<file path="src/rtl/transaccion_pkg.sv">
// Shared constants and helpers for the transaction-layer scheduler.
// Word layout: destination output FIFO in the two top bits of each word.
package transaccion_pkg;

    localparam int NUM_FIFOS      = 4;
    localparam int FIFO_WORD_SIZE = 10;
    localparam int DEST_MSB       = 9;
    localparam int DEST_LSB       = 8;

    function automatic logic [NUM_FIFOS-1:0] dest_onehot(
        input logic [FIFO_WORD_SIZE-1:0] word
    );
        dest_onehot = 4'b0001 << word[DEST_MSB:DEST_LSB];
    endfunction

endpackage

</file>
<file path="src/rtl/rr_priority_enc.sv">
// Round-robin priority encoder: rotate, find first, un-rotate.
// Ports: req (4 requests), ptr (search start) -> gnt (any), idx (winner).
module rr_priority_enc (
    input  logic [3:0] req,
    input  logic [1:0] ptr,
    output logic       gnt,
    output logic [1:0] idx
);

    logic [7:0] dbl;
    logic [3:0] rot;
    logic [1:0] off;

    always_comb begin
        // rot[k] is request (ptr + k) mod 4
        dbl = {req, req} >> ptr;
        rot = dbl[3:0];
        off = 2'd0;
        if (rot[0])      off = 2'd0;
        else if (rot[1]) off = 2'd1;
        else if (rot[2]) off = 2'd2;
        else if (rot[3]) off = 2'd3;
        gnt = |req;
        idx = ptr + off;
    end

endmodule

</file>
<file path="src/rtl/arbitro_rr.sv">
// Round-robin mover from four input FIFOs to four output FIFOs.
// Ports: clk, reset_L, active, fifo_in_empty/data, fifo_out_almost_full
//        -> pop_in (comb), push_out, data_out, grant_idx, idle (registered).
module arbitro_rr
    import transaccion_pkg::*;
(
    input  logic                                clk,
    input  logic                                reset_L,
    input  logic                                active,
    input  logic [NUM_FIFOS-1:0]                fifo_in_empty,
    input  logic [NUM_FIFOS*FIFO_WORD_SIZE-1:0] fifo_in_data,
    input  logic [NUM_FIFOS-1:0]                fifo_out_almost_full,
    output logic [NUM_FIFOS-1:0]                pop_in,
    output logic [NUM_FIFOS-1:0]                push_out,
    output logic [FIFO_WORD_SIZE-1:0]           data_out,
    output logic [1:0]                          grant_idx,
    output logic                                idle
);

    logic [1:0]                rr_ptr_q, rr_ptr_d;
    logic [1:0]                sel_q, sel_d;
    logic                      vld_q, vld_d;
    logic [NUM_FIFOS-1:0]      push_out_q, push_out_d;
    logic [FIFO_WORD_SIZE-1:0] data_out_q, data_out_d;
    logic [1:0]                grant_idx_q, grant_idx_d;
    logic                      idle_q, idle_d;

    logic                      any_req;
    logic [1:0]                sel;
    logic                      grant;
    logic [FIFO_WORD_SIZE-1:0] sel_word;

    rr_priority_enc u_enc (
        .req (~fifo_in_empty),
        .ptr (rr_ptr_q),
        .gnt (any_req),
        .idx (sel)
    );

    // Stall only gates new grants; words already popped always drain.
    assign grant = active && (fifo_out_almost_full == '0) && any_req;

    // The popped word appears on the FIFO outputs one cycle after the pop.
    assign sel_word = fifo_in_data[sel_q*FIFO_WORD_SIZE +: FIFO_WORD_SIZE];

    always_comb begin
        pop_in = '0;
        // Gated by reset so no pop escapes while the pipeline is cleared.
        if (grant && reset_L) begin
            pop_in = 4'b0001 << sel;
        end
    end

    always_comb begin
        rr_ptr_d    = rr_ptr_q;
        grant_idx_d = grant_idx_q;
        if (grant) begin
            rr_ptr_d    = sel + 2'd1;
            grant_idx_d = sel;
        end
        sel_d = sel;
        vld_d = grant;

        data_out_d = data_out_q;
        push_out_d = '0;
        if (vld_q) begin
            data_out_d = sel_word;
            push_out_d = dest_onehot(sel_word);
        end

        idle_d = (fifo_in_empty == '1) && !grant && !vld_q
                 && (push_out_q == '0);
    end

    always_ff @(posedge clk or negedge reset_L) begin
        if (!reset_L) begin
            rr_ptr_q    <= '0;
            sel_q       <= '0;
            vld_q       <= 1'b0;
            push_out_q  <= '0;
            data_out_q  <= '0;
            grant_idx_q <= '0;
            idle_q      <= 1'b1;
        end else begin
            rr_ptr_q    <= rr_ptr_d;
            sel_q       <= sel_d;
            vld_q       <= vld_d;
            push_out_q  <= push_out_d;
            data_out_q  <= data_out_d;
            grant_idx_q <= grant_idx_d;
            idle_q      <= idle_d;
        end
    end

    assign push_out  = push_out_q;
    assign data_out  = data_out_q;
    assign grant_idx = grant_idx_q;
    assign idle      = idle_q;

endmodule

</file>
<file path="config.mk">
export PLATFORM = asap7
export DESIGN_NAME = arbitro_rr
export DESIGN_NICKNAME = d
export VERILOG_FILES = /design/src/rtl/transaccion_pkg.sv /design/src/rtl/rr_priority_enc.sv /design/src/rtl/arbitro_rr.sv
export SDC_FILE = /design/constraint.sdc
export NUM_CORES = 1
export LEC_CHECK = 0
export BUFFER_PORTS_ARGS = -buffer_cell BUFx2_ASAP7_75t_R
export CAP_MARGIN = 20
export CORE_MARGIN = 2.5
export CORE_UTILIZATION = 45
export CORNER = TC
export CTS_BUF_LIST = BUFx8_ASAP7_75t_R BUFx16f_ASAP7_75t_R
export CTS_CLUSTER_SIZE = 12
export DETAILED_ROUTE_END_ITERATION = 8
export PLACE_DENSITY_LB_ADDON = 0.2
export SETUP_SLACK_MARGIN = 5.0
export SLEW_MARGIN = 20
export SYNTH_ARGS = -nofsm -noshare
export SYNTH_HDL_FRONTEND = slang
export SYNTH_SLANG_ARGS = --single-unit
</file>
<file path="constraint.sdc">
# times in ps, capacitances in fF
create_clock -name clk -period 220 [get_ports clk]
set_input_delay 11 -clock clk [delete_from_list [all_inputs] [get_ports clk]]
set_output_delay 11 -clock clk [all_outputs]
set_load 0.5 [all_outputs]
</file>
After elaboration in Yosys (flattened, before gate mapping). Index checks and enable logic that the tools add are counted.

$add $sub $neg: 2. Multiply operators: 1. Equality and inequality tests: 1. Shift-type cells: 4. Mux-type cells: 6. Bitwise gates (word level): 1. Reductions and logical operators: 11.

Operators with widths (count): $shiftx 40x7->10 (1); $logic_not 4->1 (2); $mux 2 (4); $mux 4 (2); $shl 1x2->4 const A (2); $shr 8x2->4 (1); $logic_and 1x1->1 (6); $mul 2x3->5 const B (1); $eq 4x4->1 const B (1); $not 4->4 (1); $reduce_or 4->1 (1); $add 2x1->2 const B (1); $add 2x2->2 (1); $logic_not 1->1 (2).

Register bits: 22. Input port bits: 51. Output and inout bits: 21. Word-level logic and storage cells: 33.

Depth between registers and ports, before layout. Gate-level depths: netlist (run 1).

Word-level depth: 9. Gate-level depth with buffers: 7. Depth with buffers taken out: 6.

Modules after synthesis. A second synthesis (run 1) with hierarchy kept.

Cells, all modules: 175. Area, all modules: 21.899 µm².

By module, submodules not included: arbitro_rr (instances 1, cells an instance 159, area an instance 20.222 µm², seq. area each 8.340 µm²); rr_priority_enc (instances 1, cells an instance 16, area an instance 1.677 µm², seq. area each 0.000 µm²).

Worst setup path before layout (run 1). OpenSTA, ideal clock, no wires.

Path kind: reg-to-reg. Start point: reg sel_q[1]. End point: reg data_out_q[0], in the netlist data_out[0]. Library setup time: 27.9 ps. Arrival time: 210.9 ps. Setup slack: -18.8 ps. Stages on the path, launching flop included: 6. Buffers on the path: 2. Period minus slack after synthesis: 238.8 ps. Path through: DFFASRHQNx1 -> BUFx2 -> BUFx2 -> OA211x2 -> OR3x1 -> OAI21x1.

Word-level cells in the longest chain between the ends: 2.

RTL lines: from (decl) (RTL line arbitro_rr.sv:21) `logic [1:0] sel_q, sel_d;`; from (signal assigned) (RTL line arbitro_rr.sv:86) `sel_q <= sel_d;`; $mul 2x3->5 (RTL line arbitro_rr.sv:44) `assign sel_word = fifo_in_data[sel_q*FIFO_WORD_SIZE +: FIFO_WORD_SIZE];`; $shiftx 40x7->10 (RTL line arbitro_rr.sv:44); to (signal assigned) (RTL line arbitro_rr.sv:89) `data_out_q <= data_out_d;`; to (decl) (RTL line arbitro_rr.sv:24) `logic [FIFO_WORD_SIZE-1:0] data_out_q, data_out_d;`.

Every way passes these cells. A chain may end at the register's enable or synchronous reset.

Worst setup path after layout (run 1).
Start point: reg rr_ptr_q[1]. End point: out pop_in[1].

Word-level cells in the longest chain between the ends: 8.

RTL lines: from (decl) (RTL line arbitro_rr.sv:20) `logic [1:0] rr_ptr_q, rr_ptr_d;`; from (signal assigned) (RTL line arbitro_rr.sv:85) `rr_ptr_q <= rr_ptr_d;`; $shr 8x2->4 (*) (RTL line rr_priority_enc.sv:16) `dbl = {req, req} >> ptr;`; $mux 2 (RTL line rr_priority_enc.sv:22) `else if (rot[3]) off = 2'd3;`; $mux 2 (RTL line rr_priority_enc.sv:21) `else if (rot[2]) off = 2'd2;`; $mux 2 (RTL line rr_priority_enc.sv:20) `else if (rot[1]) off = 2'd1;`; $mux 2 (*) (RTL line rr_priority_enc.sv:19) `if (rot[0]) off = 2'd0;`; $add 2x2->2 (*) (RTL line rr_priority_enc.sv:24) `idx = ptr + off;`; named net sel[0] (RTL line arbitro_rr.sv:29) `logic [1:0] sel;`; $shl 1x2->4 (*) (RTL line arbitro_rr.sv:50) `pop_in = 4'b0001 << sel;`; $mux 4 (*) (RTL line arbitro_rr.sv:49) `if (grant && reset_L) begin`; to (decl) (RTL line arbitro_rr.sv:13) `output logic [NUM_FIFOS-1:0] pop_in,`.

The timed path passes the listed nets; every way through them passes the cells marked *.

==> results of run 1 <==
-- cells in the mapped netlist, drive strengths merged --
cell        n
AO21       13
BUF        10
OR4         1
AOI21       2
NAND3       1
OAI22       2
INV        46
NOR2        7
OA21        6
OAI21       8
AND2        5
OR2         2
AND3        4
NAND2      23
AND4        5
OA211      19
AO221       1
OR3        11
TIEHI       1
DFFASRHQN  22
-- final timing paths --
kind | to | slack (ps)
max | pop_in[1] | -81
max in group asynchronous | idle | 154
min reg2reg | data_out[2] | 56
min | idle | 9
max reg2reg | grant_idx[0] | -45
min in group asynchronous | rr_ptr_q[1] | 15
-- state kept, by name, summed over array words and instances, names as in the netlist --
signal     count
sel_q          2
vld_q          1
data_out      10
push_out       4
rr_ptr_q       2
idle           1
grant_idx      2
-- layer usage --
metal	up-vias	GRT usage, %
M7	-	0
M4	45	3.16
M2	1016	9.04
M1	835	-
M3	116	8.80
M5	0	4.11
M6	0	0
-- power by group through the flow --
stage	Clock [mW]	Sequential, mW	Combinational [mW]
floorplan	0	0.159	0.173
global placement	0	0.161	0.256
detailed placement	0	0.162	0.258
CTS	0.0991	0.160	0.290
global route	0.104	0.162	0.320
finish	0.0985	0.159	0.303
-- metrics by stage --
stage	setup TNS [ps]	area, um^2	hold slack (ps)	worst slack (ps)	power (mW)
2_1_floorplan	-30.7	23.5	-15.7	-14.8	0.333
3_3_place_gp	-142	31.5	8.45	-29.3	0.417
3_5_place_dp	-176	31.5	8.18	-32.5	0.419
4_1_cts	-345	33.7	7.87	-81.4	0.549
5_1_grt	-593	34.3	7.94	-91.8	0.585
6_report	-455	34.3	9.16	-81.4	0.561
-- logic make-up (layout without fill, tap and decap cells) --
family	count (synthesis)	after routing	synth area share, %
buffers and inverters	56	158	13.7
other	1	22	0.195
and+or+nand+nor	59	59	24.0
DFF	22	22	37.2
AOI/OAI and AO/OA	51	51	24.9
-- worst reg2reg max path, stage by stage, from the launching register on --
cell and delay [ps]:
DFFASRHQNx1 74, NOR2x1 16, OA21x2 24, AO221x2 43, INVx4 11, BUFx3 17, BUFx6f 15, BUFx3 16
AND2x4 19, AO21x1 15
-- layout make-up --
type / instances / area share, %
sequential: 22 / 24.3
multi-input combinational: 110 / 33.5
tap: 50 / 4.26
inverter: 46 / 6.17
clock buffer: 4 / 2.04
timing repair buffer: 108 / 26.9
tie: 22 / 2.81
-- what timing repair did --
action                                  CTS  global route
gates cloned                              2             0
endpoints found under the setup margin   16            23
resized for setup                        17             6
pin swaps                                14             9
hold buffers                              3             0
hold endpoints to repair                 21             0
setup buffers                             4             3
==> metrics.txt, run 1 <==
Highest Signal Layer M5; Synth-to-Final Area Change 53.0%; die width 12.1 um; HP Start fifo_in_empty[3]; relative slew slack about four fifths; TritonCTS clock tree done; switching power ~180 uW; RSZ-0062 raised after global routing yes; Final nets about 360; Critical Path Fanout Max 3; Worst Reg-to-Reg Cells 9; Slowest-stage cell, CP DFFASRHQNx1; Rows 25; Skew-Pair Late Insertion Delay 45 ps; M2 wire length 199 um; vias in the first global route 1968; GRT Total Usage 5.05%; leakage power 27.5 nW; largest cells by area after synthesis DFFASRHQNx1, OA211x2, NAND2x1; number of remaining DRC errors 0; DIE AREA approximately 150 um^2; Routed WL 602 um; FILL cells ~270; status complete, but fails checks; CP Cell Sequence NOR2x1, OA21x2, AO221x2, INVx4, AND3x1, AND4x2, BUFx3; crit path from rr_ptr_q[1]; TritonCTS Buffers 3; Slew Limit Fails 0; synthesized area per cell 0.118 um^2; core area ~47 um^2; DR iter-0 viols 55; Initial Utilization 47.6%; routed wl M3 approximately 240 um; failing checks negative setup slack; # diodes 0; GPL Wtd Cong between 0.5 and 0.6; PD cells 16400 nW/um^2; ratio of cells with drive above 1 in the final layout 51.0%; DIE HEIGHT 12.1 um; worst min path class input pin to flop; Worst setup EP type output pin; sequential area share after synthesis 37.2%; Max Cap Viol 0; crit path DAT 290 ps; period utilisation layout 137%; M4 wire length around 81 um; VDD IR max approximately 4.7 mV; Syn Inst Count 189; crit-path max cell delay 74 ps; cell depth of the worst hold path 3; most frequent cells in the layout BUFx2, INVx1, BUFx3; Critical Path Stages 7; register area 8.34 um^2; worst r2r src rr_ptr_q[1]; P_int 376 uW; Final Hold Viols 0; first-pass GRT wire length 958 um; CP delay by family, top simple AND/OR/NAND/NOR gates; Vias/cell 5.56; Startpoint Class flop; root buf cell BUFx8; Clk pwr share 17.6%; WP buf/inv 2; I/O pin cnt 72; H-tree lvl count 1; switch share 32.9%; Synth area leader DFFASRHQNx1; CTS Sinks 22; Yosys reg bits 22; Worst Skew 2.08 ps; combinational power share 54.0%; commonest non-fill, non-tap cell in the layout BUFx2; Post-Syn Area roughly 22 um^2; clk buf depth 2; drt pass-1 iters 3; Slew @ Worst Pin between 60 and 70 ps; highest clock rate 3320 MHz; Final Util 72.9%; Seq pwr share 28.4%; clk slew on worst S/H paths roughly 17 ps; via count 2012; PortBufs 71; data required time of the critical path about 210 ps; post-route insts no fill 362; crit path time final between 300 and 400 ps; area share of the largest cell type after synthesis 37.2%; multi-input logic area 11.5 um^2; placed cell count 346; Netlist cell types 24; setup violators final 21; total gr overflow 0; HPWL after detailed placement ~500 um; final setup margin -81.4 ps; WL/cell 1.66 um; pin count of the biggest net entering global routing 21; Routed Antenna Nets 0; Ys Warns 1; crit path kind flop to output pin
No activity file was read; power rests on OpenSTA's default activity.
==> run 2: changes to the inputs <==
Settings changed: ABC_AREA set to 1, CAP_MARGIN 20 to 0.
==> metrics.txt, run 2 <==
FF-to-FF setup slack -85 ps (-40 ps); adder-cell share of the synthesized area 0% (unchanged); Syn Inst Count 209 (+11%); highest clock rate 2860 MHz (-14%); Final Cell Area 37.6 um^2 (+9.6%); DIE HEIGHT 12.5 um (+4.0%); Compound-Gate Fraction of Synth Area 34.0% (+9.0 points); Slew @ Worst Pin 75.3 ps (+14.6 ps); CTS Sinks 22 (unchanged); Startpoint Class flop; Vias/cell 5.96 (+7.2%); Rows 27 (+8.0%); most used cell, CP NOR2x2; HPWL after detailed placement 609 um (+18%); DR iter-0 viols 27 (-51%); most frequent cells after synthesis OA21x2, INVx1, DFFASRHQNx1; Yosys reg bits 22 (unchanged); first-pass GRT wire length 1090 um (+14%); Slowest-stage cell, CP DFFASRHQNx1; Max Cap Viol 0 (unchanged); Async S/R FF share, synth 100% (unchanged); Fin Hold WS 13.4 ps (+4.25 ps); placed cell count 374 (+8.1%); Post-Syn Area 25.6 um^2 (+14%); Netlist cell types 25 (+4.2%); CP delay by family, top simple AND/OR/NAND/NOR gates; WL/cell 1.86 um (+12%); crit path kind flop to output pin; VDD IR max 6.05 mV (+28%); I/O pin cnt 72 (unchanged); crit path DAT 339 ps (+48 ps); max reg flops 10 (unchanged); Final nets 388 (+6.6%); failing checks negative setup slack; Initial Utilization 47.1% (-0.53 points); Pwr Total 986 uW (+76%); GPL Wtd Cong 0.538 (+2.2%); cell with the most instances after synthesis OA21x2; vias in the first global route 2195 (+12%); WP buf/inv 4 (+2); setup violators final 10 (-52%); H-tree lvl count 1 (unchanged); Critical Path Fanout Max 5 (+2); TritonCTS clock tree done; largest family of logic cells by synthesized area compound AO/OA/AOI/OAI gates; status complete, but fails checks; XOR/XNOR Fraction of Synth Area 0% (unchanged); area share of the largest cell type after synthesis 32.6% (-4.6 points); total gr overflow 0 (unchanged); data required time of the critical path 209 ps (about the same); synthesized area per cell 0.122 um^2 (+3.3%); Slew Limit Fails 0 (unchanged); core area 54.3 um^2 (+16%); GRT Total Usage 5.41% (+0.36 points); relative slew slack 76.5% (-4.6 points); period utilisation layout 159% (+22 points); number of remaining DRC errors 0 (unchanged); ratio of cells with drive above 1 in the final layout 56.4% (+5.5 points); crit-path max cell delay 73 ps (about the same); Synth area leader DFFASRHQNx1; commonest non-fill, non-tap cell in the layout BUFx2; RSZ-0062 raised after global routing yes; Placed Area 35.5 um^2 (+13%); CP Cell Sequence BUFx6f, NAND2x2, AOI21x1, NOR2x1, NOR2x2, INVx3, NAND3x1, AOI21x1, NOR2x2, INVx4, NOR2x2, BUFx3; Synth-to-Final Area Change 46.8%; Worst setup EP type output pin; Ys Warns 1 (unchanged); root buf cell BUFx8; PortBufs 71 (unchanged); sequential area share after synthesis 32.6% (-4.6 points); DIE AREA 157 um^2 (+8.2%); largest cells by area after synthesis DFFASRHQNx1, OA21x2, AOI21x1; die width 12.5 um (+4.0%); crit path time final 350 ps (+48.3 ps); Skew-Pair Late Insertion Delay 45 ps (about the same); clk slew on worst S/H paths 16 ps (about the same); pin count of the biggest net entering global routing 21 (unchanged); TritonCTS Buffers 3 (unchanged); # diodes 0 (unchanged); most frequent cells in the layout BUFx2, OA21x2, BUFx3; worst min path class input pin to asynchronous set/reset pin; Routed Antenna Nets 0 (unchanged); post-route insts no fill 389 (+7.5%); drt pass-1 iters 3 (unchanged); PD cells 26300 nW/um^2 (+60%); Routed WL 723 um (+20%); leakage power 30.9 nW (+12%); final setup margin -130 ps (-48.3 ps); Synth Flop Type DFFASRHQNx1; Worst Skew 1.96 ps (-0.118 ps); clk buf depth 2 (unchanged); via count 2318 (+15%); Final Hold Viols 0 (unchanged); Simple-Gate Fraction of Synth Area 23.5% (-0.48 points)
## run 2: what timing repair did
action,4_1_cts,5_1_grt
resized for setup,3,12
setup buffers,2,6
hold buffers,3,0
gates cloned,1,1
hold endpoints to repair,7,0
endpoints found under the setup margin,14,18
pin swaps,1,11
## run 2: kinds of logic after synthesis
family	after synthesis
flip-flops	22
other	1
AO/OA/AOI/OAI	84
buffers and inverters	45
AND/OR/NAND/NOR	57
## run 2: layer usage
layer  GRT usage (%)  routed length [um]
M2              10.2                 244
M3              9.99                 321
M4              2.49                  74
M5              4.03                  82
M6                 0                   0
M7                 0                   0
## run 2: path summary, 6_finish.rpt
path	from	endpoint	cells after the start
setup / recovery	rr_ptr_q[0]	pop_in[0]	12
max in group asynchronous	reset_L	idle	4
hold / removal	reset_L	grant_idx[0]	4
min in group clk	fifo_in_data[39]	push_out[0]	4
hold reg to reg	data_out[4]	data_out[4]	2
setup reg to reg	rr_ptr_q[0]	grant_idx[1]	11
## run 2: metrics by stage
stage | TNS [ps] | util (%) | worst slack (ps)
global route | -1052 | 69.1 | -143
CTS | -880 | 67.4 | -133
global placement | -653 | 65.3 | -78.7
floorplan | -435 | - | -58.8
finish | -936 | 69.1 | -130
detailed placement | -685 | 65.3 | -82.6
## run 2: area by class of cell
cell class	count	area [um^2]
fillers	320	16.8
tie cells	22	0.962
repair buffers	111	9.14
inverters	36	1.75
flip-flops and latches	22	8.34
multi-input cells	141	15.3
clock buffers	3	0.525
well taps	54	1.57
## run 2: worst min-delay path: stages
cell	delay, ps
BUFx2	13
BUFx2	15
BUFx2	22
BUFx2	25
## run 2: report_power, final
part | internal, mW | switching [mW] | total [mW]
Sequential | 0.159 | 0.0202 | 0.179
Clock | 0.0466 | 0.0356 | 0.0822
Combinational | 0.359 | 0.365 | 0.724
Total | 0.565 | 0.421 | 0.986
==> run 3: changes to the inputs <==
Settings changed: MAX_ROUTING_LAYER set to M5, SYNTH_HIERARCHICAL set to 1, SYNTH_MINIMUM_KEEP_SIZE set to 0.
==> metrics.txt, run 3 <==
status complete, but fails checks; failing checks negative setup slack; largest cells by area after synthesis DFFASRHQNx1, OAI21x1, NOR2x1; Final Util 68.7% (-0.40 points); DIE AREA 168 um^2 (+6.6%); total gr overflow 0 (unchanged); Worst Reg-to-Reg Cells 14 (+3); WL/cell 1.69 um (-8.9%); post-route insts no fill 423 (+8.7%); Pwr Total 1.09 mW (+10%); HPWL after detailed placement 594 um (-2.5%); register area 8.34 um^2 (unchanged); Critical Path Fanout Max 5 (unchanged); most frequent cells after synthesis INVx1, OAI21x1, NOR2x1; Routed WL 716 um (-0.97%); ratio of cells with drive above 1 in the final layout 49.3% (-7.1 points); PortBufs 71 (unchanged); # diodes 0 (unchanged); GR peak layer M2; highest clock rate 2630 MHz (-7.9%); Yosys reg bits 22 (unchanged); Syn Inst Count 222 (+6.2%); CTS Sinks 22 (unchanged); clk slew on worst S/H paths 16 ps (about the same); Vias/cell 5.58 (-6.4%); Skew-Pair Late Insertion Delay 45 ps (about the same); RSZ-0062 raised after global routing yes; GRT Total Usage 6.69% (+1.3 points); max reg flops 10 (unchanged); M2 Resource Use GR 10.4% (+0.20 points); FF-to-FF setup slack -136 ps (-51 ps); clk buf depth 2 (unchanged); vias in the first global route 2287 (+4.2%); M4 usage in global routing 3.29% (+0.80 points); DR iter-0 viols 28 (+3.7%); multi-input logic area 16.7 um^2 (+9.3%); H-tree lvl count 1 (unchanged); TritonCTS Buffers 3 (unchanged); area share of the largest cell type after synthesis 29.3% (-3.3 points); M3 Resource Use GR 8.74% (-1.2 points); GPL Wtd Cong 0.565 (+4.9%); commonest non-fill, non-tap cell in the layout BUFx2; Async S/R FF share, synth 100% (unchanged); sequential area share after synthesis 29.3% (-3.3 points); Synth-to-Final Area Change 44.0%; Slew @ Worst Pin 93.7 ps (+18.5 ps); die width 13.0 um (+3.3%); root buf cell BUFx8; worst reg2reg path endpoint rr_ptr_q[1]; Worst setup EP type output pin; I/O pin cnt 72 (unchanged); Max Cap Viol 0 (unchanged); leakage power 32.2 nW (+4.4%); cell with the most instances after synthesis INVx1; Final Cell Area 41.0 um^2 (+9.1%); DIE HEIGHT 13.0 um (+3.3%); Netlist cell types 29 (+16%); HP Start fifo_in_data[32]; worst r2r src rr_ptr_q[0]; relative slew slack 70.7% (-5.8 points); synthesized area per cell 0.128 um^2 (+4.7%); crit path DAT 369 ps (+30 ps); Final Hold Viols 0 (unchanged); drt pass-1 iters 4 (+1); VDD IR max 5.69 mV (-6.0%); M4 wire length 90 um (+22%); pin count of the biggest net entering global routing 23 (+9.5%); crit path kind flop to output pin; first-pass GRT wire length 1110 um (+1.4%); routed wl M3 288 um (-10%); cell depth of the worst hold path 4; Routed Antenna Nets 0 (unchanged); post-route setup TNS -1140 ps (-203 ps); Startpoint Class flop; Synth Flop Type DFFASRHQNx1; most frequent cells in the layout BUFx2, BUFx3, INVx1; Worst Skew 1.40 ps (-0.560 ps); final setup margin -160 ps (-29.9 ps); M2 wire length 253 um (+3.7%); period utilisation layout 173% (+14 points); Final nets 419 (+8.0%); Hold Path End data_out[2]; Rows 28 (+3.7%); via count 2360 (+1.8%); Synth area leader DFFASRHQNx1; placed cell count 391 (+4.5%); Initial Utilization 47.7% (+0.62 points); worst min path class input pin to flop; FILL cells 341 (+6.6%); Ys Warns 33 (+32); TritonCTS clock tree done; data required time of the critical path 209 ps (about the same); Placed Area 37.5 um^2 (+5.8%); core area 59.6 um^2 (+9.7%); Post-Syn Area 28.4 um^2 (+11%); crit path time final 380 ps (+29.9 ps); PD cells 26600 nW/um^2 (+1.2%); Slew Limit Fails 0 (unchanged); number of remaining DRC errors 0 (unchanged); setup violators final 10 (unchanged)
[run 3: how the worst max path moves through the flow]
stage / from / slack (ps) / to
final: rr_ptr_q[0] / -160 / pop_in[2]
after global routing: rr_ptr_q[0] / -174 / pop_in[2]
after CTS: rr_ptr_q[0] / -161 / pop_in[2]
after detailed placement: rr_ptr_q[0] / -121 / pop_in[2]
after global placement: rr_ptr_q[0] / -117 / pop_in[2]
after floorplan: rr_ptr_q[0] / -98 / rr_ptr_q[1]
[run 3: power breakdown]
group | internal [mW] | leakage, nW | total [mW] | switching (mW)
clock | 0.0617 | 0.955 | 0.0994 | 0.0377
sequential | 0.168 | 3.83 | 0.202 | 0.0339
combinational | 0.370 | 27.5 | 0.787 | 0.416
[run 3: kinds of logic (layout without fill, tap and decap cells)]
kind of cell    Yosys count  in the layout  share of synthesized area, %
simple gates             76             76                          28.6
compound gates           71             71                          29.0
buf+inv                  51            175                          12.4
flops                    22             22                          29.3
other cells               1             22                         0.154
xor+xnor                  1              1                         0.564
[run 3: layer usage]
metal  vias to the layer above  part of all wire [%]
M4                          56                    13
M1                         973                     -
M7                           -                     0
M6                           0                     0
M5                           0                    12
M2                        1210                    35
M3                         121                    40
[run 3: worst max-delay path: stages, from the launching register on]
cell and delay, ps:
DFFASRHQNx1 75, INVx3 27, BUFx6f 22, NAND2x2 8
AOI21x1 16, NOR2x2 21, NAND2x2 24, INVx3 11
AOI21x1 13, OAI21x1 14, NAND2x2 21, INVx2 10
OR3x1 28, NOR2x1 12, BUFx3 17
[run 3: cell type report]
type	count	share of cell area, %
multi-input cells	148	40.7
repair buffers	127	25.5
flip-flops and latches	22	20.4
inverters	43	5.23
well taps	56	3.99
tie cells	22	2.35
clock buffers	4	1.71
repair inverters	1	0.142
[run 3: timing repair]
item,CTS,global route
cloned,1,0
gates resized for setup,10,1
endpoints found under the setup margin,12,15
hold endpoints to repair,30,0
pin swaps,7,1
hold buffers,9,0
setup buffers,7,11
[run 3: per-stage QoR]
stage | hold slack, ps | worst slack [ps]
floorplan | -15.7 | -97.8
global placement | 36.6 | -117
detailed placement | 37.3 | -121
CTS | 3.57 | -161
global route | 4.43 | -174
finish | 4.02 | -160
